This run uses the ASAP7 PDK with modified .lib files. The gates' delay, capacitance and power values were changed, so the results differ from those of the original ASAP7. The other PDK files (.lef, .gds, wire RC) are unchanged.

File: src/rtl/memstage_pkg.sv
// Shared encodings for the semiMIPS memory-access stage: FSM states, PC source
// select values and writeback mux selects.
package memstage_pkg;

  typedef enum logic {
    ST_IDLE = 1'b0,
    ST_BUSY = 1'b1
  } state_e;

  localparam logic [1:0] PC_SEQ = 2'b00;
  localparam logic [1:0] PC_BR  = 2'b01;
  localparam logic [1:0] PC_JMP = 2'b10;

  localparam logic [1:0] MTR_ALU = 2'b00;
  localparam logic [1:0] MTR_MEM = 2'b01;
  localparam logic [1:0] MTR_PC  = 2'b10;

endpackage

File: src/rtl/memstage_memwbreg.sv
// MEM/WB pipeline register. A load captures every field; a bubble clears the
// writeback controls and leaves the datapath fields holding.
module memwbreg
  import memstage_pkg::*;
#(
  parameter int AWIDTH = 32,
  parameter int DWIDTH = 32
) (
  input  logic              clk,
  input  logic              rst,
  input  logic              load_i,
  input  logic              bubble_i,
  input  logic [1:0]        memtoreg_i,
  input  logic              regwr_i,
  input  logic              fin_i,
  input  logic [DWIDTH-1:0] aluout_i,
  input  logic [DWIDTH-1:0] memdata_i,
  input  logic [4:0]        regdst_i,
  input  logic [AWIDTH-1:0] pcnext_i,
  input  logic [31:0]       ins_i,
  output logic [1:0]        memtoreg_o,
  output logic              regwr_o,
  output logic              fin_o,
  output logic [DWIDTH-1:0] aluout_o,
  output logic [DWIDTH-1:0] memdata_o,
  output logic [4:0]        regdst_o,
  output logic [AWIDTH-1:0] pcnext_o,
  output logic [31:0]       ins_o
);

  logic [1:0]        memtoreg_q, memtoreg_d;
  logic              regwr_q, regwr_d;
  logic              fin_q, fin_d;
  logic [DWIDTH-1:0] aluout_q, aluout_d;
  logic [DWIDTH-1:0] memdata_q, memdata_d;
  logic [4:0]        regdst_q, regdst_d;
  logic [AWIDTH-1:0] pcnext_q, pcnext_d;
  logic [31:0]       ins_q, ins_d;

  always_comb begin
    memtoreg_d = memtoreg_q;
    regwr_d    = regwr_q;
    fin_d      = fin_q;
    aluout_d   = aluout_q;
    memdata_d  = memdata_q;
    regdst_d   = regdst_q;
    pcnext_d   = pcnext_q;
    ins_d      = ins_q;
    if (load_i) begin
      memtoreg_d = memtoreg_i;
      regwr_d    = regwr_i;
      fin_d      = fin_i;
      aluout_d   = aluout_i;
      memdata_d  = memdata_i;
      regdst_d   = regdst_i;
      pcnext_d   = pcnext_i;
      ins_d      = ins_i;
    end else if (bubble_i) begin
      memtoreg_d = MTR_ALU;
      regwr_d    = 1'b0;
      fin_d      = 1'b0;
    end
  end

  always_ff @(posedge clk) begin
    if (rst) begin
      memtoreg_q <= '0;
      regwr_q    <= 1'b0;
      fin_q      <= 1'b0;
      aluout_q   <= '0;
      memdata_q  <= '0;
      regdst_q   <= '0;
      pcnext_q   <= '0;
      ins_q      <= '0;
    end else begin
      memtoreg_q <= memtoreg_d;
      regwr_q    <= regwr_d;
      fin_q      <= fin_d;
      aluout_q   <= aluout_d;
      memdata_q  <= memdata_d;
      regdst_q   <= regdst_d;
      pcnext_q   <= pcnext_d;
      ins_q      <= ins_d;
    end
  end

  assign memtoreg_o = memtoreg_q;
  assign regwr_o    = regwr_q;
  assign fin_o      = fin_q;
  assign aluout_o   = aluout_q;
  assign memdata_o  = memdata_q;
  assign regdst_o   = regdst_q;
  assign pcnext_o   = pcnext_q;
  assign ins_o      = ins_q;

endmodule

File: src/rtl/memstage.sv
// semiMIPS memory-access stage: branch/jump resolution, data-memory req/ack
// sequencing with a timeout watchdog, and the MEM/WB register.
module memstage
  import memstage_pkg::*;
#(
  parameter int AWIDTH  = 32,
  parameter int DWIDTH  = 32,
  parameter int TIMEOUT = 16
) (
  input  logic              clk,
  input  logic              rst,
  input  logic              memwr,
  input  logic              memrd,
  input  logic              bbne,
  input  logic              bbeq,
  input  logic              bblez,
  input  logic              bbgtz,
  input  logic              jump,
  input  logic [1:0]        memtoreg,
  input  logic              regwr,
  input  logic              fin,
  input  logic [DWIDTH-1:0] aluout,
  input  logic              zero,
  input  logic              negative,
  input  logic [4:0]        regdstmux,
  input  logic [DWIDTH-1:0] regdata2,
  input  logic [AWIDTH-1:0] branaddr,
  input  logic [AWIDTH-1:0] jmpaddr,
  input  logic [AWIDTH-1:0] pcnext,
  input  logic [31:0]       ins,
  output logic              dmem_req,
  output logic              dmem_we,
  output logic [AWIDTH-1:0] dmem_addr,
  output logic [DWIDTH-1:0] dmem_wdata,
  input  logic [DWIDTH-1:0] dmem_rdata,
  input  logic              dmem_ack,
  output logic              stall,
  output logic              flush,
  output logic [1:0]        pcsrc,
  output logic [AWIDTH-1:0] pctarget,
  output logic              memerr,
  output logic [1:0]        memtoregout,
  output logic              regwrout,
  output logic              finout,
  output logic [DWIDTH-1:0] aluoutout,
  output logic [DWIDTH-1:0] memdataout,
  output logic [4:0]        regdstmuxout,
  output logic [AWIDTH-1:0] pcnextout,
  output logic [31:0]       insout
);

  localparam int CW = (TIMEOUT > 2) ? $clog2(TIMEOUT) : 1;
  localparam logic [CW-1:0] TMO_LAST = CW'(TIMEOUT - 1);

  state_e            state_q, state_d;
  logic [CW-1:0]     cnt_q, cnt_d;
  logic              req_q, req_d;
  logic              we_q, we_d;
  logic [AWIDTH-1:0] addr_q, addr_d;
  logic [DWIDTH-1:0] wdata_q, wdata_d;
  logic              memerr_q, memerr_d;

  logic              taken, access, is_read;
  logic              wb_load, wb_bubble, wb_regwr;
  logic [DWIDTH-1:0] wb_memdata;

  assign taken = (bbeq & zero) | (bbne & ~zero) | (bblez & (zero | negative))
               | (bbgtz & ~zero & ~negative);
  assign flush = jump | taken;

  always_comb begin
    pcsrc    = PC_SEQ;
    pctarget = pcnext;
    if (jump) begin
      pcsrc    = PC_JMP;
      pctarget = jmpaddr;
    end else if (taken) begin
      pcsrc    = PC_BR;
      pctarget = branaddr;
    end
  end

  // A simultaneous read and write request is performed as a write.
  assign access  = memrd | memwr;
  assign is_read = memrd & ~memwr;
  assign stall   = (state_q == ST_BUSY) | access;

  always_comb begin
    state_d    = state_q;
    cnt_d      = cnt_q;
    req_d      = req_q;
    we_d       = we_q;
    addr_d     = addr_q;
    wdata_d    = wdata_q;
    memerr_d   = memerr_q;
    wb_load    = 1'b0;
    wb_bubble  = 1'b0;
    wb_regwr   = regwr;
    wb_memdata = '0;
    case (state_q)
      ST_IDLE: begin
        if (access) begin
          addr_d    = aluout;
          wdata_d   = regdata2;
          we_d      = memwr;
          req_d     = 1'b1;
          cnt_d     = '0;
          state_d   = ST_BUSY;
          wb_bubble = 1'b1;
        end else begin
          wb_load = 1'b1;
        end
      end
      ST_BUSY: begin
        if (dmem_ack) begin
          req_d   = 1'b0;
          wb_load = 1'b1;
          if (is_read) wb_memdata = dmem_rdata;
          state_d = ST_IDLE;
        end else if (cnt_q == TMO_LAST) begin
          // Abandon the access: the load result is dropped, the store is lost.
          req_d    = 1'b0;
          memerr_d = 1'b1;
          wb_load  = 1'b1;
          wb_regwr = 1'b0;
          state_d  = ST_IDLE;
        end else begin
          cnt_d     = cnt_q + CW'(1);
          wb_bubble = 1'b1;
        end
      end
      default: state_d = ST_IDLE;
    endcase
  end

  always_ff @(posedge clk) begin
    if (rst) begin
      state_q  <= ST_IDLE;
      cnt_q    <= '0;
      req_q    <= 1'b0;
      we_q     <= 1'b0;
      addr_q   <= '0;
      wdata_q  <= '0;
      memerr_q <= 1'b0;
    end else begin
      state_q  <= state_d;
      cnt_q    <= cnt_d;
      req_q    <= req_d;
      we_q     <= we_d;
      addr_q   <= addr_d;
      wdata_q  <= wdata_d;
      memerr_q <= memerr_d;
    end
  end

  assign dmem_req   = req_q;
  assign dmem_we    = we_q;
  assign dmem_addr  = addr_q;
  assign dmem_wdata = wdata_q;
  assign memerr     = memerr_q;

  memwbreg #(
    .AWIDTH(AWIDTH),
    .DWIDTH(DWIDTH)
  ) u_memwb (
    .clk       (clk),
    .rst       (rst),
    .load_i    (wb_load),
    .bubble_i  (wb_bubble),
    .memtoreg_i(memtoreg),
    .regwr_i   (wb_regwr),
    .fin_i     (fin),
    .aluout_i  (aluout),
    .memdata_i (wb_memdata),
    .regdst_i  (regdstmux),
    .pcnext_i  (pcnext),
    .ins_i     (ins),
    .memtoreg_o(memtoregout),
    .regwr_o   (regwrout),
    .fin_o     (finout),
    .aluout_o  (aluoutout),
    .memdata_o (memdataout),
    .regdst_o  (regdstmuxout),
    .pcnext_o  (pcnextout),
    .ins_o     (insout)
  );

endmodule

File: config.mk
export PLATFORM = asap7
export DESIGN_NAME = memstage
export DESIGN_NICKNAME = d
export VERILOG_FILES = /design/src/rtl/memstage_pkg.sv /design/src/rtl/memstage_memwbreg.sv /design/src/rtl/memstage.sv
export SDC_FILE = /design/constraint.sdc
export NUM_CORES = 1
export LEC_CHECK = 0
export ABC_AREA = 1
export BC_NLDM_LIB_FILES = /design/modified/asap7sc7p5t_AO_RVT_FF_nldm_211120.lib /design/modified/asap7sc7p5t_INVBUF_RVT_FF_nldm_220122.lib /design/modified/asap7sc7p5t_OA_RVT_FF_nldm_211120.lib /design/modified/asap7sc7p5t_SIMPLE_RVT_FF_nldm_211120.lib /design/modified/asap7sc7p5t_SEQ_RVT_FF_nldm_220123.lib
export BUFFER_PORTS_ARGS = -buffer_cell BUFx2_ASAP7_75t_R
export CORE_ASPECT_RATIO = 0.75
export CORE_MARGIN = 1.2
export CORE_UTILIZATION = 51
export CORNER = BC
export CTS_CLUSTER_DIAMETER = 10
export DETAILED_ROUTE_END_ITERATION = 8
export MAX_ROUTING_LAYER = M5
export PLACE_DENSITY = 0.94
export SETUP_SLACK_MARGIN = 40.0
export SYNTH_ARGS = -nofsm -noshare
export SYNTH_HDL_FRONTEND = slang
export SYNTH_SLANG_ARGS = --single-unit
File: constraint.sdc
# times in ps, capacitances in fF
create_clock -name clk -period 180 [get_ports clk]
set_input_delay 9 -clock clk [delete_from_list [all_inputs] [get_ports clk]]
set_output_delay 9 -clock clk [all_outputs]
set_load 1 [all_outputs]
File: asap7_excerpts/config.mk
# Excerpt of asap7/config.mk
# The design's config.mk overrides what is set with ?=.
export DONT_USE_CELLS          = *x1p*_ASAP7* *xp*_ASAP7*
export DONT_USE_CELLS          += SDF* ICG*
export MIN_ROUTING_LAYER       ?= M2
export MIN_CLK_ROUTING_LAYER   ?= M4
export MAX_ROUTING_LAYER       ?= M7
File: asap7_excerpts/tech.lef
# Excerpt of asap7/lef/asap7_tech_1x_201209.lef
LAYER M2
  TYPE ROUTING ;
  DIRECTION HORIZONTAL ;
  WIDTH 0.018 ;
  PITCH 0.045 0.036 ;
END M2
LAYER M3
  TYPE ROUTING ;
  DIRECTION VERTICAL ;
  PITCH 0.036 ;
  WIDTH 0.018 ;
END M3
LAYER M4
  TYPE ROUTING ;
  DIRECTION HORIZONTAL ;
  PITCH 0.048 ;
  WIDTH 0.024 ;
END M4
LAYER M5
  TYPE ROUTING ;
  DIRECTION VERTICAL ;
  PITCH 0.048 ;
  WIDTH 0.024 ;
END M5
LAYER M6
  TYPE ROUTING ;
  DIRECTION HORIZONTAL ;
  PITCH 0.064 ;
  WIDTH 0.032 ;
END M6
LAYER M7
  TYPE ROUTING ;
  DIRECTION VERTICAL ;
  PITCH 0.064 ;
  WIDTH 0.032 ;
  TYPE ROUTING ;
  DIRECTION VERTICAL ;
END M7
# Excerpt of asap7/lef/asap7sc7p5t_28_R_1x_220121a.lef
SITE asap7sc7p5t
  CLASS CORE ;
  SIZE 0.054 BY 0.270 ;
END asap7sc7p5t
File: asap7_excerpts/setRC.tcl
# Excerpt of asap7/setRC.tcl
# kohm/um and fF/um, for estimates until the routed wires are extracted.
set_layer_rc -layer M2 -resistance 4.62311E-02 -capacitance 1.84542E-01
set_layer_rc -layer M3 -resistance 3.63251E-02 -capacitance 1.53955E-01
set_layer_rc -layer M4 -resistance 2.03083E-02 -capacitance 1.89434E-01
set_layer_rc -layer M5 -resistance 1.93005E-02 -capacitance 1.71593E-01
set_layer_rc -layer M6 -resistance 1.18619E-02 -capacitance 1.76146E-01
set_layer_rc -layer M7 -resistance 1.25311E-02 -capacitance 1.47030E-01
set_wire_rc -signal -resistance 3.23151E-02 -capacitance 1.73323E-01
set_wire_rc -clock -resistance 5.13971E-02 -capacitance 1.44549E-01
File: asap7_excerpts/modified/cells.lib
/* modified .lib: these are not the original PDK's values */
/* Excerpt of the modified library that the flow read. Cells: for some kinds of gate, the type with
   the most instances after synthesis of run 1. Some cells of the worst setup path after synthesis
   of run 1 are included. Delay tables are given for some arcs of that path, cut to the rows and
   columns near its slews and loads. Further tables are examples, with their first few index points
   only. Units and nominal conditions, the same in each file, are given once. Other cells,
   attributes and tables are omitted. */
/* /design/modified/asap7sc7p5t_AO_RVT_FF_nldm_211120.lib (modified) */
library (asap7sc7p5t_AO_RVT_FF_nldm_211120) {
  delay_model : table_lookup;
  capacitive_load_unit (1,ff);
  leakage_power_unit : "1pW";
  time_unit : "1ps";
  voltage_unit : "1V";
  input_threshold_pct_fall : 50;
  input_threshold_pct_rise : 50;
  nom_voltage : 0.77;
  output_threshold_pct_fall : 50;
  output_threshold_pct_rise : 50;
  slew_lower_threshold_pct_fall : 10;
  slew_lower_threshold_pct_rise : 10;
  slew_upper_threshold_pct_fall : 90;
  slew_upper_threshold_pct_rise : 90;
  lu_table_template (delay_template_7x7_x1) {
    variable_1 : input_net_transition;
    variable_2 : total_output_net_capacitance;
  }
  cell (AOI21x1_ASAP7_75t_R) {
    area : 0.11664;
    leakage_power () {
      value : 50.8993;
    }
    pin (Y) {
      direction : output;
      function : "(!A1 * !B) + (!A2 * !B)";
      timing () {
        related_pin : "A1";
        timing_sense : negative_unate;
        timing_type : combinational;
        cell_rise (delay_template_7x7_x1) {
          index_1 ("5, 10, 20");
          index_2 ("0.36, 0.72");
          values ( \
            "5.19228, 6.0938", \
            "6.01026, 7.01248", \
            "7.1294, 8.2834" \
          );
        }
      }
    }
    pin (A1) {
      direction : input;
      capacitance : 1.1654;
    }
    pin (A2) {
      direction : input;
      capacitance : 1.02438;
    }
    pin (B) {
      direction : input;
      capacitance : 1.16712;
    }
  }
}
/* /design/modified/asap7sc7p5t_INVBUF_RVT_FF_nldm_220122.lib (modified) */
library (asap7sc7p5t_INVBUF_RVT_FF_nldm_211120) {
  lu_table_template (delay_template_7x7_x1) {
    variable_1 : input_net_transition;
    variable_2 : total_output_net_capacitance;
  }
  power_lut_template (power_template_7x7_x1) {
    variable_1 : input_transition_time;
    variable_2 : total_output_net_capacitance;
  }
  cell (BUFx2_ASAP7_75t_R) {
    area : 0.0729;
    leakage_power () {
      value : 52.1872;
    }
    pin (Y) {
      direction : output;
      function : "A";
    }
    pin (A) {
      direction : input;
      capacitance : 0.490486;
    }
  }
  cell (BUFx4f_ASAP7_75t_R) {
    area : 0.11664;
    pin (Y) {
      direction : output;
      function : "A";
      timing () {
        related_pin : "A";
        timing_sense : positive_unate;
        timing_type : combinational;
        cell_rise (delay_template_7x7_x1) {
          index_1 ("5, 10");
          index_2 ("2.88, 5.76, 11.52");
          values ( \
            "11.9722, 14.235, 18.197", \
            "13.4595, 15.6859, 19.6769" \
          );
        }
      }
    }
    pin (A) {
      direction : input;
      capacitance : 0.926457;
    }
  }
  cell (BUFx6f_ASAP7_75t_R) {
    area : 0.1458;
    pin (Y) {
      direction : output;
      function : "A";
      timing () {
        related_pin : "A";
        timing_sense : positive_unate;
        timing_type : combinational;
        cell_rise (delay_template_7x7_x1) {
          index_1 ("5, 10, 20");
          index_2 ("5.76, 11.52");
          values ( \
            "12.492, 15.3413", \
            "14.0119, 16.8366", \
            "16.4901, 19.327" \
          );
        }
      }
    }
    pin (A) {
      direction : input;
      capacitance : 1.13319;
    }
  }
  cell (INVx1_ASAP7_75t_R) {
    area : 0.04374;
    leakage_power () {
      value : 22.8313;
    }
    pin (Y) {
      direction : output;
      function : "!A";
      timing () {
        related_pin : "A";
        timing_sense : negative_unate;
        timing_type : combinational;
        cell_fall (delay_template_7x7_x1) {
          index_1 ("5, 10, 20, 40");
          index_2 ("0.72, 1.44");
          values ( \
            "3.89565, 5.2944", \
            "4.90566, 6.58747", \
            "6.17636, 8.43297", \
            "7.76135, 10.8039" \
          );
        }
      }
      internal_power () {
        related_pin : "A";
        rise_power (power_template_7x7_x1) {
          index_1 ("5, 10");
          index_2 ("0.72, 1.44, 2.88");
          values ( \
            "0.237293, 0.24439, 0.250213", \
            "0.228473, 0.232744, 0.237067" \
          );
        }
      }
    }
    pin (A) {
      direction : input;
      capacitance : 0.492276;
    }
  }
}
/* /design/modified/asap7sc7p5t_OA_RVT_FF_nldm_211120.lib (modified) */
library (asap7sc7p5t_OA_RVT_FF_nldm_211120) {
  lu_table_template (delay_template_7x7_x1) {
    variable_1 : input_net_transition;
    variable_2 : total_output_net_capacitance;
  }
  cell (OAI21x1_ASAP7_75t_R) {
    area : 0.11664;
    leakage_power () {
      value : 70.5124;
    }
    pin (Y) {
      direction : output;
      function : "(!A1 * !A2) + (!B)";
      timing () {
        related_pin : "A2";
        timing_sense : negative_unate;
        timing_type : combinational;
        cell_rise (delay_template_7x7_x1) {
          index_1 ("5, 10");
          index_2 ("0.72, 1.44");
          values ( \
            "5.10707, 6.36527", \
            "5.89395, 7.17" \
          );
        }
      }
    }
    pin (A1) {
      direction : input;
      capacitance : 1.01615;
    }
    pin (A2) {
      direction : input;
      capacitance : 0.884714;
    }
    pin (B) {
      direction : input;
      capacitance : 1.13069;
    }
  }
}
/* /design/modified/asap7sc7p5t_SIMPLE_RVT_FF_nldm_211120.lib (modified) */
library (asap7sc7p5t_SIMPLE_RVT_FF_nldm_250407) {
  lu_table_template (delay_template_7x7) {
    variable_1 : input_net_transition;
    variable_2 : total_output_net_capacitance;
  }
  power_lut_template (power_template_7x7) {
    variable_1 : input_transition_time;
    variable_2 : total_output_net_capacitance;
  }
  cell (AND3x4_ASAP7_75t_R) {
    area : 0.20412;
    cell_leakage_power : 101.073;
    leakage_power () {
      value : 101.073;
    }
    pin (Y) {
      direction : output;
      function : "(A * B * C)";
      timing () {
        related_pin : "A";
        timing_sense : positive_unate;
        timing_type : combinational;
        cell_rise (delay_template_7x7) {
          index_1 ("10, 20");
          index_2 ("2.88, 5.76, 11.52");
          values ( \
            "18.2485, 20.9045, 25.3109", \
            "20.7395, 23.3847, 27.7875" \
          );
        }
      }
    }
    pin (A) {
      direction : input;
      capacitance : 0.944176;
    }
    pin (B) {
      direction : input;
      capacitance : 0.905418;
    }
    pin (C) {
      direction : input;
      capacitance : 0.936285;
    }
  }
  cell (NAND2x1_ASAP7_75t_R) {
    area : 0.08748;
    cell_leakage_power : 56.9578;
    leakage_power () {
      value : 56.9578;
    }
    pin (Y) {
      direction : output;
      function : "(!A) + (!B)";
      internal_power () {
        related_pin : "B";
        rise_power (power_template_7x7) {
          index_1 ("5, 10");
          index_2 ("0.72, 1.44");
          values ( \
            "0.357409, 0.390764", \
            "0.325978, 0.354917" \
          );
        }
      }
    }
    pin (A) {
      direction : input;
      capacitance : 1.07898;
    }
    pin (B) {
      direction : input;
      capacitance : 1.08055;
    }
  }
  cell (NAND2x2_ASAP7_75t_R) {
    area : 0.1458;
    pin (Y) {
      direction : output;
      function : "(!A) + (!B)";
      timing () {
        related_pin : "B";
        timing_sense : negative_unate;
        timing_type : combinational;
        cell_fall (delay_template_7x7) {
          index_1 ("20, 40");
          index_2 ("1.44, 2.88, 5.76, 11.52");
          values ( \
            "6.05446, 7.98516, 11.0474, 15.9409", \
            "7.24048, 9.8201, 13.8883, 20.1908" \
          );
        }
      }
    }
    pin (A) {
      direction : input;
      capacitance : 2.09909;
    }
    pin (B) {
      direction : input;
      capacitance : 2.22176;
    }
  }
  cell (NOR2x1_ASAP7_75t_R) {
    area : 0.08748;
    cell_leakage_power : 31.6523;
    leakage_power () {
      value : 31.6523;
    }
    pin (Y) {
      direction : output;
      function : "(!A * !B)";
      timing () {
        related_pin : "A";
        timing_sense : negative_unate;
        timing_type : combinational;
        cell_rise (delay_template_7x7) {
          index_1 ("5, 10");
          index_2 ("0.72, 1.44, 2.88");
          values ( \
            "8.10003, 10.3552, 14.766", \
            "9.55497, 11.8821, 16.315" \
          );
        }
      }
    }
    pin (A) {
      direction : input;
      capacitance : 0.784397;
    }
    pin (B) {
      direction : input;
      capacitance : 0.795017;
    }
  }
}
/* /design/modified/asap7sc7p5t_SEQ_RVT_FF_nldm_220123.lib (modified) */
library (asap7sc7p5t_SEQ_RVT_FF_nldm_220123) {
  lu_table_template (delay_template_7x7) {
    variable_1 : input_net_transition;
    variable_2 : total_output_net_capacitance;
  }
  power_lut_template (passive_power_template_7x1) {
    variable_1 : input_transition_time;
  }
  cell (DFFHQNx1_ASAP7_75t_R) {
    area : 0.2916;
    leakage_power () {
      value : 81.3769;
    }
    pin (QN) {
      direction : output;
      function : "IQN";
      timing () {
        related_pin : "CLK";
        timing_sense : non_unate;
        timing_type : rising_edge;
        cell_fall (delay_template_7x7) {
          index_1 ("5, 10");
          index_2 ("0.72, 1.44, 2.88");
          values ( \
            "36.7319, 40.7995, 47.3847", \
            "38.4704, 42.5415, 49.1283" \
          );
        }
      }
    }
    pin (CLK) {
      direction : input;
      capacitance : 0.443708;
      internal_power () {
        when : "(!D * !QN)";
        fall_power (passive_power_template_7x1) {
          index_1 ("5, 10");
          values ( \
            "1.30659, 1.29604" \
          );
        }
      }
    }
    pin (D) {
      direction : input;
      capacitance : 0.528147;
    }
    ff (IQN,IQNN) {
      clocked_on : "CLK";
      next_state : "!D";
    }
  }
}
# results with the modified .lib
==> The excerpt's cells in the synthesized netlist of run 1 <==
{ "synth_cells_by_type": {"columns": ["cell_type", "count", "total_area_um2"], "rows": [
  ["INVx1", 347, 15.178],
  ["NAND2x1", 346, 30.268],
  ["DFFHQNx1", 209, 60.944],
  ["OAI21x1", 110, 12.830],
  ["AOI21x1", 107, 12.480],
  ["BUFx2", 99, 7.217],
  ["BUFx6f", 13, 1.895],
  ["NOR2x1", 7, 0.612],
  ["AND3x4", 4, 0.816],
  ["BUFx4f", 2, 0.233],
  ["NAND2x2", 1, 0.146],
  ["types not in the excerpt (10)", 141, 16.811],
  ["total", 1386, 159.432]
]} }

==> Slew, load and delay along the worst setup path after synthesis of run 1 <==
Ideal clock, no wire load.
{ "synth_launch": {"path_type": "register to register", "launch_clock_arrival_ps": 0.0} }
{ "synth_path_arcs": {"columns": ["cell_type", "arc", "edges", "input_slew_ps", "load_cap_fF", "arc_delay_ps"], "rows": [
  ["DFFHQNx1", "CLK -> QN", "rise -> fall", 0.0, 2.37, 43.3],
  ["INVx1", "A -> Y", "fall -> rise", 25.2, 3.30, 15.5],
  ["NAND2x2", "B -> Y", "rise -> fall", 20.7, 4.44, 9.7],
  ["OAI21x1", "A1 -> Y", "fall -> rise", 12.8, 2.10, 9.1],
  ["INVx1", "A -> Y", "rise -> fall", 12.7, 0.88, 5.7],
  ["OAI21x1", "A2 -> Y", "fall -> rise", 6.5, 0.93, 5.7],
  ["BUFx4f", "A -> Y", "rise -> rise", 8.6, 4.08, 14.0],
  ["BUFx6f", "A -> Y", "rise -> rise", 9.0, 10.83, 16.2],
  ["BUFx6f", "A -> Y", "rise -> rise", 13.8, 9.96, 17.0],
  ["AND3x4", "A -> Y", "rise -> rise", 13.0, 0.53, 16.8]
]} }
{ "synth_path_end": {"arrival_time_ps": 153.0, "t_required_ps": 162.9, "slack_ps": 9.9} }

# results with the modified .lib
==> flow_summary.ini, run 1 <==
[status]
run_status = stopped before the end
stop_stage = global routing
error_line = [ERROR DPL-0038] Utilization greater than 100%, impossible to legalize

[synthesis]
yosysTopAreaCell = DFFHQNx1
synth_most_common_cell = INVx1
synth_top_area_share_pct = 38.2
postSynthAreaPerCell_um2 = 0.115
ys_top_cells_by_area = DFFHQNx1, NAND2x1, INVx1
synth_commonest_cells = INVx1, NAND2x1, DFFHQNx1, OAI21x1, AOI21x1
dominantRegCellSynth = DFFHQNx1
syn_inst = 1386
async_reset_ff_share_pct = 0
yosysSeqAreaShare_pct = 38.2
yosys_warnings = 1
syn_nets = 1631
yosysUniqueCellTypes = 21
synthesis.area_um2 = 159
synth-seq-cells = 209

[clock_tree]
numCtsBuffers = 25
htreeDepth = 1
cts_num_sinks = 209
cts_buffer_depth = 3
cts_root_buf = BUFx4

[placement]
place_congestion = 0.614
port_buffers = 484
place_hpwl_mm = 3.36

[sta]
grt-worst-endpoint = u_memwb.aluout_o[18]$_SDFFE_PP0P_/D
worstEpCategory = register data pin

[grt]
grt_max_degree = 56

[die]
start_util_pct = 51.8
num_rows = 56
die_x_um = 22.8
pin_count = 485
dieHeight_um = 17.7
[logic make-up after synthesis]
logic type      after synthesis  synth area share (%)
flops                       209                  38.2
buf+inv                     499                  17.4
compound gates              284                  20.7
simple gates                394                  23.6
[repair_timing]
item | CTS
endpoints found under the hold margin | 208
gates cloned | 22
pin swaps | 25
setup buffers | 181
resized for setup | 335
setup endpoints to repair | 405
hold buffers | 429
[stage by stage]
stage	setup slack [ps]	hold slack [ps]	cell area (µm²)	cells	utilization [%]
floorplan	14.5	6.79	165	1386	-
global placement	14.4	20.0	196	1889	63.7
detailed placement	11.9	20.2	196	1889	63.7
CTS	17.5	-43.3	263	2567	85.5
==> run 2, diff against run 1 <==
--- a/config.mk
+++ b/config.mk
@@ -8,15 +8,11 @@
 export ABC_AREA = 1
 export BC_NLDM_LIB_FILES = /design/modified/asap7sc7p5t_AO_RVT_FF_nldm_211120.lib /design/modified/asap7sc7p5t_INVBUF_RVT_FF_nldm_220122.lib /design/modified/asap7sc7p5t_OA_RVT_FF_nldm_211120.lib /design/modified/asap7sc7p5t_SIMPLE_RVT_FF_nldm_211120.lib /design/modified/asap7sc7p5t_SEQ_RVT_FF_nldm_220123.lib
 export BUFFER_PORTS_ARGS = -buffer_cell BUFx2_ASAP7_75t_R
-export CORE_ASPECT_RATIO = 0.75
 export CORE_MARGIN = 1.2
-export CORE_UTILIZATION = 51
+export CORE_UTILIZATION = 40
 export CORNER = BC
-export CTS_CLUSTER_DIAMETER = 10
 export DETAILED_ROUTE_END_ITERATION = 8
-export MAX_ROUTING_LAYER = M5
-export PLACE_DENSITY = 0.94
-export SETUP_SLACK_MARGIN = 40.0
+export PLACE_DENSITY_LB_ADDON = 0.15
 export SYNTH_ARGS = -nofsm -noshare
 export SYNTH_HDL_FRONTEND = slang
 export SYNTH_SLANG_ARGS = --single-unit
# results with the modified .lib
==> flow_summary.ini, run 2 <==
[status]
run_status = complete, but fails checks
violations = hold timing, setup timing

[sta]
hold_violations = 1
min_period_ps = 180
tightest_slew_ps = 133
skew_ps = 4.58
fmax_mhz = 5550
slew_viol_final = 0
holdWs_ps = -6.42
rsz0062_at_grt = yes
slew_headroom_pct = 58.4
finalSetupViolations = 1
period_share_pct = 100
fin_ws_ps = -0.260

[grt]
gr-total-overflow = 0
top_usage_layer = M2
grt_pass1_vias = 13700
grt_pass1_wl_mm = 6.85
use_m2_pct = 22.2
grtUsagem3_pct = 19.8
grtUsageTotal_pct = 10.3
grt_use_m4_pct = 4.48
grt_max_degree = 51

[die]
dieHeight_um = 22.4
die_x_um = 22.4
die_area_um2 = 500
num_rows = 73
start_util_pct = 40.7
core_region_area_um2 = 392
pin_count = 485

[worst_setup_path]
crit_chain = INVx1, NAND2x1, OAI21x1, INVx1, OAI21x1, BUFx6f, BUFx6f, AND3x4, BUFx2
reg2reg_depth = 9
r2r_start = cnt_q[2]
slowest_delay_ps = 44
r2r_end = u_memwb.regwr_o
setup.worst_path.class = reg2reg
critPathSlowestCell = DFFHQNx1
reg2reg_slack_ps = -0.3
critPathLaunchType = flop
critical_path_buf_inv_count = 5
cp_max_fo = 17
critPathRequiredTime_ps = 239
endpoint_kind = flop
crit_family = buffers and inverters
arrival_ps = 240

[cells_and_area]
insertedDiodeCount = 0
layout-drive-gt1-share_pct = 56.9
area_delta_synth_final_pct = 64.4
final_common_cell = BUFx2
layout.nets = 2915
final_cell_mix = BUFx2, INVx1, NAND2x1

[route]
wl_mm = 5.25
drtIter0Drc = 208
drc_errors = 0
dr.pass1.iters = 4
antenna_left = 0
wire_per_inst_um = 1.86
num_vias = 16400
via_per_inst = 5.78

[synthesis]
yosysSeqAreaShare_pct = 38.2
dominantRegCellSynth = DFFHQNx1
syn_nets = 1631
syn_inst = 1386
synth-seq-cells = 209
postSynthAreaPerCell_um2 = 0.115
yosys_warnings = 1
ys_top_cells_by_area = DFFHQNx1, NAND2x1, INVx1
synth_commonest_cells = INVx1, NAND2x1, DFFHQNx1, OAI21x1, AOI21x1
async_reset_ff_share_pct = 0
synth_top_area_share_pct = 38.2
synth_most_common_cell = INVx1
yosysUniqueCellTypes = 21
synthesis.area_um2 = 159
yosysTopAreaCell = DFFHQNx1

[power]
power_density_nw_per_um2 = 28400
fin_total_pwr_mw = 7.43
leakage_nw = 102
vdd_ir_drop_max_mv = 8.15

[clock_tree]
htreeDepth = 1
path_clk_slew_ps = 10
cts_num_sinks = 209
cts_root_buf = BUFx4
cts_buffer_depth = 3
numCtsBuffers = 27
clk_latency_ps = 69
cts_tree = built

[placement]
port_buffers = 484
place_congestion = 0.565
place_hpwl_mm = 3.24
pre_cts_ws_ps = 12.7

[min_path]
hp-start = dmem_rdata[15]
hold_class = in2reg
hold_depth = 8
hold_end = u_memwb.memdata_o[15]

[job]
max-cap-violations = 0
==> run 2: cell counts after synthesis <==
Identical to the previous run, type by type.
==> run 2: timing repair <==
action                                 4_1_cts  5_1_grt
cloned                                       0        0
setup buffers                                0        1
setup endpoints to repair                    1        9
gates resized for setup                      1        0
pin swaps                                    0        1
hold buffers                               394      472
endpoints found under the hold margin      209      151
==> run 2: worst max path at each step <==
| stage | endpoint | slack, ps | cells after the start | start |
|---|---|---|---|---|
| after floorplan | u_memwb.fin_o | 10 | 9 | cnt_q[1] |
| after global placement | u_memwb.pcnext_o[14] | 14 | 9 | cnt_q[2] |
| after detailed placement | dmem_addr[24] | 13 | 5 | state_q |
| after CTS | stall | 2 | 2 | state_q |
| after global routing | u_memwb.regwr_o | -4 | 9 | cnt_q[2] |
| final | u_memwb.regwr_o | -0.3 | 9 | cnt_q[2] |
==> run 2: metrics by stage <==
step | setup TNS, ps | area (µm²) | utilization (%) | cells
after floorplan | 0 | 159 | - | 1386
after global placement | 0 | 193 | 49.3 | 1920
after detailed placement | 0 | 193 | 49.3 | 1920
after CTS | 0 | 228 | 58.1 | 2357
after global routing | -8.10 | 262 | 66.9 | 2830
final | -0.260 | 262 | 66.9 | 2830
==> run 2: logic make-up (layout without fill, tap and decap cells) <==
| logic type | Yosys count | in the layout | share of synthesized area, % |
|---|---|---|---|
| buffers and inverters | 499 | 1797 | 17.4 |
| AND/OR/NAND/NOR | 394 | 394 | 23.6 |
| flip-flops | 209 | 209 | 38.2 |
| AO/OA/AOI/OAI | 284 | 284 | 20.7 |
==> run 2: tightest hold or removal path: stages <==
cell and delay, ps:
BUFx2 10, BUFx2 12, BUFx2 13, NAND3x1 8
BUFx2 12, OAI21x1 3, NAND2x1 4, INVx1 3
==> run 2: layer usage <==
metal	share of wire (%)	wire (µm)	vias up
M7	0	0	-
M6	0	0	0
M5	6.3	331	2
M4	11	591	347
M3	48	2530	1084
M2	34	1800	8292
M1	-	-	6626
==> run 2: where the power goes <==
part	switching, mW	internal, mW	leakage [nW]	total, mW
Clock	0.579	1.36	2.87	1.94
Combinational	0.659	1.36	80.5	2.02
Sequential	0.0539	3.42	18.3	3.48
==> run 2: area by class of cell <==
| cell class | instances | area [µm²] |
|---|---|---|
| fill | 1787 | 130 |
| timing repair buffer | 1404 | 105 |
| multi-input combinational | 678 | 70.7 |
| sequential | 209 | 61.0 |
| inverter | 350 | 15.4 |
| clock buffer | 37 | 5.32 |
| tap | 146 | 4.26 |
| clock inverter | 6 | 0.467 |
Note: power is estimated with default switching activity, not from simulation.
==> run 3, diff against run 2 <==
--- a/config.mk
+++ b/config.mk
@@ -9,10 +9,10 @@
 export BC_NLDM_LIB_FILES = /design/modified/asap7sc7p5t_AO_RVT_FF_nldm_211120.lib /design/modified/asap7sc7p5t_INVBUF_RVT_FF_nldm_220122.lib /design/modified/asap7sc7p5t_OA_RVT_FF_nldm_211120.lib /design/modified/asap7sc7p5t_SIMPLE_RVT_FF_nldm_211120.lib /design/modified/asap7sc7p5t_SEQ_RVT_FF_nldm_220123.lib
 export BUFFER_PORTS_ARGS = -buffer_cell BUFx2_ASAP7_75t_R
 export CORE_MARGIN = 1.2
-export CORE_UTILIZATION = 40
+export CORE_UTILIZATION = 51
 export CORNER = BC
 export DETAILED_ROUTE_END_ITERATION = 8
-export PLACE_DENSITY_LB_ADDON = 0.15
+export PLACE_DENSITY = 0.91
 export SYNTH_ARGS = -nofsm -noshare
 export SYNTH_HDL_FRONTEND = slang
 export SYNTH_SLANG_ARGS = --single-unit
# results with the modified .lib
==> flow_summary.ini, run 3 (synthesized netlist as in run 2, its figures left out) <==
[clock_tree]
cts_buffer_depth = 3
cts_num_sinks = 209
cts_tree = built
cts_root_buf = BUFx4
clk_latency_ps = 67
path_clk_slew_ps = 12
htreeDepth = 1
numCtsBuffers = 25

[power]
leakage_nw = 101
vdd_ir_drop_max_mv = 11.4
power_density_nw_per_um2 = 29000

[placement]
port_buffers = 484
place_congestion = 0.633
place_hpwl_mm = 3.33
placed_area_um2 = 192

[cells_and_area]
layout-drive-gt1-share_pct = 56.3
area_delta_synth_final_pct = 62.1
insertedDiodeCount = 0
final_core_util_pct = 84.9
final_common_cell = BUFx2
final_cell_mix = BUFx2, NAND2x1, INVx1
layout.nets = 2879
final_area_um2 = 258

[sta]
hold_violations = 0
fin_ws_ps = -10.9
fmax_mhz = 5240
skew_ps = 5.39
period_share_pct = 106
min_period_ps = 191
finalSetupViolations = 62
slew_viol_final = 0
slew_headroom_pct = 26.2
rsz0062_at_grt = yes
tightest_slew_ps = 236

[worst_setup_path]
critPathLaunchType = flop
reg2reg_slack_ps = -11
r2r_end = u_memwb.ins_o[14]
reg2reg_depth = 10
setup.worst_path.class = reg2reg
r2r_start = cnt_q[3]
startpoint = cnt_q[3]
cp_max_fo = 21
critPathRequiredTime_ps = 232
arrival_ps = 243
endpoint_kind = flop

[min_path]
hp-start = pcnext[24]
hold_depth = 7
hold_end = u_memwb.pcnext_o[24]
hold_class = in2reg

[die]
die_x_um = 20.1
start_util_pct = 52.4
pin_count = 485
num_rows = 64
die_area_um2 = 403
core_region_area_um2 = 304
dieHeight_um = 20.1

[route]
num_vias = 19000
drc_errors = 0
antenna_left = 0
via_per_inst = 6.85
wl_mm = 7.62
dr.pass1.iters = 4
wire_per_inst_um = 2.75
drtIter0Drc = 369

[status]
violations = setup timing
run_status = complete, but fails checks

[grt]
grt_pass1_vias = 15200
grt_pass1_wl_mm = 8.11
gr-total-overflow = 0
grt_max_degree = 49
grtUsageTotal_pct = 15.7

[job]
max-cap-violations = 0
[run 3: changes by cell type in the layout (fill, tap and decap cells not counted), sizes merged]
cell  previous run  this run
INV            356       353
BUF           1441      1406
[run 3: how the worst max path moves through the flow]
| stage | to |
|---|---|
| after detailed placement | u_memwb.pcnext_o[19] |
| after global placement | u_memwb.ins_o[4] |
| after global routing | u_memwb.ins_o[14] |
| after floorplan | u_memwb.fin_o |
| after CTS | u_memwb.aluout_o[2] |
| final | u_memwb.ins_o[14] |
[run 3: routing by layer]
metal | up-vias | GRT usage, % | share of wire [%] | wire length, µm
M7 | - | 0.0971 | 0.039 | 3
M6 | 2 | 0.0155 | 0 | 0
M5 | 4 | 8.09 | 11 | 853
M4 | 676 | 5.54 | 14 | 1040
M3 | 2377 | 34.3 | 51 | 3870
M2 | 9387 | 28.1 | 24 | 1840
M1 | 6552 | - | - | -
[run 3: final cells by class]
cell class              instances  area [µm²]
clock buffers                  36        5.13
clock inverters                 3       0.219
fillers                       817        45.8
inverters                     350        15.4
multi-input cells             678        70.7
flip-flops and latches        209        61.0
well taps                     128        3.73
repair buffers               1370         102
[run 3: through the flow]
stage	hold slack, ps	std cells	power (mW)	setup TNS, ps	setup slack [ps]
after floorplan	9.57	1386	4.44	0	9.90
after global placement	21.7	1903	4.87	0	13.9
after detailed placement	22.0	1903	4.89	0	11.4
after CTS	-46.1	2331	6.97	0	4.36
after global routing	-0.788	2774	7.56	-416	-13.3
final	1.12	2774	7.49	-285	-10.9
[run 3: timing repair]
| action | 4_1_cts | 5_1_grt |
|---|---|---|
| endpoints found under the hold margin | 209 | 188 |
| endpoints found under the setup margin | 0 | 37 |
| gates resized for setup | 0 | 4 |
| hold buffers | 389 | 442 |
| setup buffers | 0 | 1 |
[run 3: critical path, cell delays in order, from the launching register on]
cell and delay, ps:
DFFHQNx1 47, INVx1 12, NAND2x1 11, OAI21x1 12, INVx1 7, OAI21x1 11
BUFx6f 16, BUFx10 20, NAND2x1 7, BUFx2 15, AOI21x1 8
[run 3: report_power, final]
| part | leakage [nW] | switching, mW | internal [mW] |
|---|---|---|---|
| Sequential | 18.3 | 0.0695 | 3.42 |
| Combinational | 80.1 | 0.750 | 1.36 |
| Clock | 2.64 | 0.610 | 1.29 |
| Total | 101 | 1.43 | 6.07 |
==> run 4, diff against run 3 <==
--- a/config.mk
+++ b/config.mk
@@ -5,14 +5,14 @@
 export SDC_FILE = /design/constraint.sdc
 export NUM_CORES = 1
 export LEC_CHECK = 0
-export ABC_AREA = 1
 export BC_NLDM_LIB_FILES = /design/modified/asap7sc7p5t_AO_RVT_FF_nldm_211120.lib /design/modified/asap7sc7p5t_INVBUF_RVT_FF_nldm_220122.lib /design/modified/asap7sc7p5t_OA_RVT_FF_nldm_211120.lib /design/modified/asap7sc7p5t_SIMPLE_RVT_FF_nldm_211120.lib /design/modified/asap7sc7p5t_SEQ_RVT_FF_nldm_220123.lib
 export BUFFER_PORTS_ARGS = -buffer_cell BUFx2_ASAP7_75t_R
+export CAP_MARGIN = 10
 export CORE_MARGIN = 1.2
-export CORE_UTILIZATION = 51
+export CORE_UTILIZATION = 50
 export CORNER = BC
 export DETAILED_ROUTE_END_ITERATION = 8
-export PLACE_DENSITY = 0.91
+export PLACE_DENSITY = 0.9
 export SYNTH_ARGS = -nofsm -noshare
 export SYNTH_HDL_FRONTEND = slang
 export SYNTH_SLANG_ARGS = --single-unit
# results with the modified .lib
==> flow_summary.ini, run 4 <==
[synthesis]
postSynthAreaPerCell_um2 = 0.118
synth_most_common_cell = BUFx2
async_reset_ff_share_pct = 0
ys_top_cells_by_area = DFFHQNx1, BUFx2, OA211x2
yosysUniqueCellTypes = 26
synth_top_area_share_pct = 40.6
synth-seq-cells = 209
syn_inst = 1277
dominantRegCellSynth = DFFHQNx1
syn_nets = 1522
yosysSeqAreaShare_pct = 40.6
synthesis.area_um2 = 150
synth_commonest_cells = BUFx2, INVx1, DFFHQNx1, OA211x2, OR2x2
yosysTopAreaCell = DFFHQNx1
yosys_warnings = 1

[grt]
gr-total-overflow = 0
grt_use_m4_pct = 7.46
top_usage_layer = M3
grtUsageTotal_pct = 15.1
grt_pass1_wl_mm = 7.50
grt_pass1_vias = 13600
grt_max_degree = 103
use_m2_pct = 28.6
grtUsagem3_pct = 31.6

[worst_setup_path]
critPathRequiredTime_ps = 246
cp_max_fo = 10
critPathLaunchType = flop
setup.worst_path.class = reg2reg
endpoint_kind = flop
reg2reg_depth = 6
arrival_ps = 260

[cells_and_area]
final_common_cell = BUFx2
fill_cells = 875
final_cell_mix = BUFx2, INVx1, DFFHQNx1
layout.nets = 2421
final_core_util_pct = 78.2
final_area_um2 = 230
area_delta_synth_final_pct = 53.2
layout-drive-gt1-share_pct = 72.2
insertedDiodeCount = 0

[die]
num_rows = 63
die_x_um = 19.7
die_area_um2 = 389
pin_count = 485
start_util_pct = 51.1
core_region_area_um2 = 294
dieHeight_um = 19.7

[route]
dr_wl_m3_mm = 3.15
wl_m4_mm = 1.07
antenna_left = 0
wire_per_inst_um = 2.77
dr.pass1.iters = 4
drc_errors = 0
drtIter0Drc = 448
wl_mm = 6.41
num_vias = 16800
wl_m2_mm = 1.68
via_per_inst = 7.24

[sta]
setup_tns_ps = -789
slew_headroom_pct = 61.0
min_period_ps = 193
tightest_slew_ps = 125
finalSetupViolations = 131
rsz0062_at_grt = yes
holdWs_ps = 3.13
period_share_pct = 107
hold_violations = 0
slew_viol_final = 0
skew_ps = 6.59
fmax_mhz = 5180
fin_ws_ps = -13.1

[clock_tree]
cts_buffer_depth = 3
cts_root_buf = BUFx4
htreeDepth = 1
cts_num_sinks = 209
numCtsBuffers = 26
clk_latency_ps = 70
cts_tree = built
path_clk_slew_ps = 12

[job]
max-cap-violations = 0

[power]
power_density_nw_per_um2 = 34500
leakage_nw = 102
vdd_ir_drop_max_mv = 14.9

[placement]
port_buffers = 484
placed_area_um2 = 171
place_hpwl_mm = 3.08
pre_cts_ws_ps = -21.3
place_congestion = 0.621

[status]
run_status = complete, but fails checks
violations = setup timing

[min_path]
hold_class = in2reg
hold_depth = 5
run 4: what timing repair did:
action	CTS	global route
setup endpoints to repair	61	116
hold endpoints to repair	208	123
gates resized for setup	46	38
cloned	4	8
setup buffers	7	4
hold buffers	339	284
pin swaps	11	37
run 4: worst paths after layout:
path	from	endpoint	slack (ps)
worst max register to register	cnt_q[3]	u_memwb.aluout_o[10]	-13
worst min-delay path	aluout[31]	u_memwb.aluout_o[31]	3
worst max-delay path	cnt_q[3]	u_memwb.aluout_o[10]	-13
worst min register to register	memerr	memerr	43
run 4: kinds of logic (layout without fill, tap and decap cells):
group | Yosys count | count (layout) | synth area share (%)
and+or+nand+nor | 347 | 347 | 22.0
buffers and inverters | 508 | 1423 | 20.8
DFF | 209 | 209 | 40.6
AOI/OAI and AO/OA | 213 | 213 | 16.6
run 4: layout make-up:
class                   instances  area (µm²)  area share (%)
repair buffers               1165        88.8            38.6
flip-flops and latches        209        60.9            26.5
multi-input cells             560        60.4            26.3
inverters                     214        9.40            4.09
clock buffers                  41        6.18            2.69
well taps                     126        3.67            1.60
clock inverters                 3       0.481           0.209
run 4: metrics by stage:
| step | cells | power [mW] |
|---|---|---|
| 6_report | 2318 | 7.93 |
| 5_1_grt | 2318 | 8.01 |
| 4_1_cts | 2023 | 7.51 |
| 3_5_place_dp | 1629 | 5.06 |
| 3_3_place_gp | 1629 | 5.05 |
| 2_1_floorplan | 1277 | 4.79 |
run 4: layer usage:
layer,up-vias,share of wire (%)
M6,8,0.047
M7,-,0.19
M3,2106,49
M4,416,17
M5,10,7.7
M1,5797,-
M2,8434,26
run 4: report_power, final:
| group | switching (mW) | internal, mW |
|---|---|---|
| clock | 0.622 | 1.58 |
| sequential | 0.0451 | 3.51 |
| combinational | 0.590 | 1.60 |
| total | 1.26 | 6.68 |
run 4: critical path: stages, from the launching register on:
cell      delay (ps)
DFFHQNx1          44
OR4x2             40
AO21x2            21
BUFx6f            18
BUFx12f           15
OR2x4             27
OA211x2           17
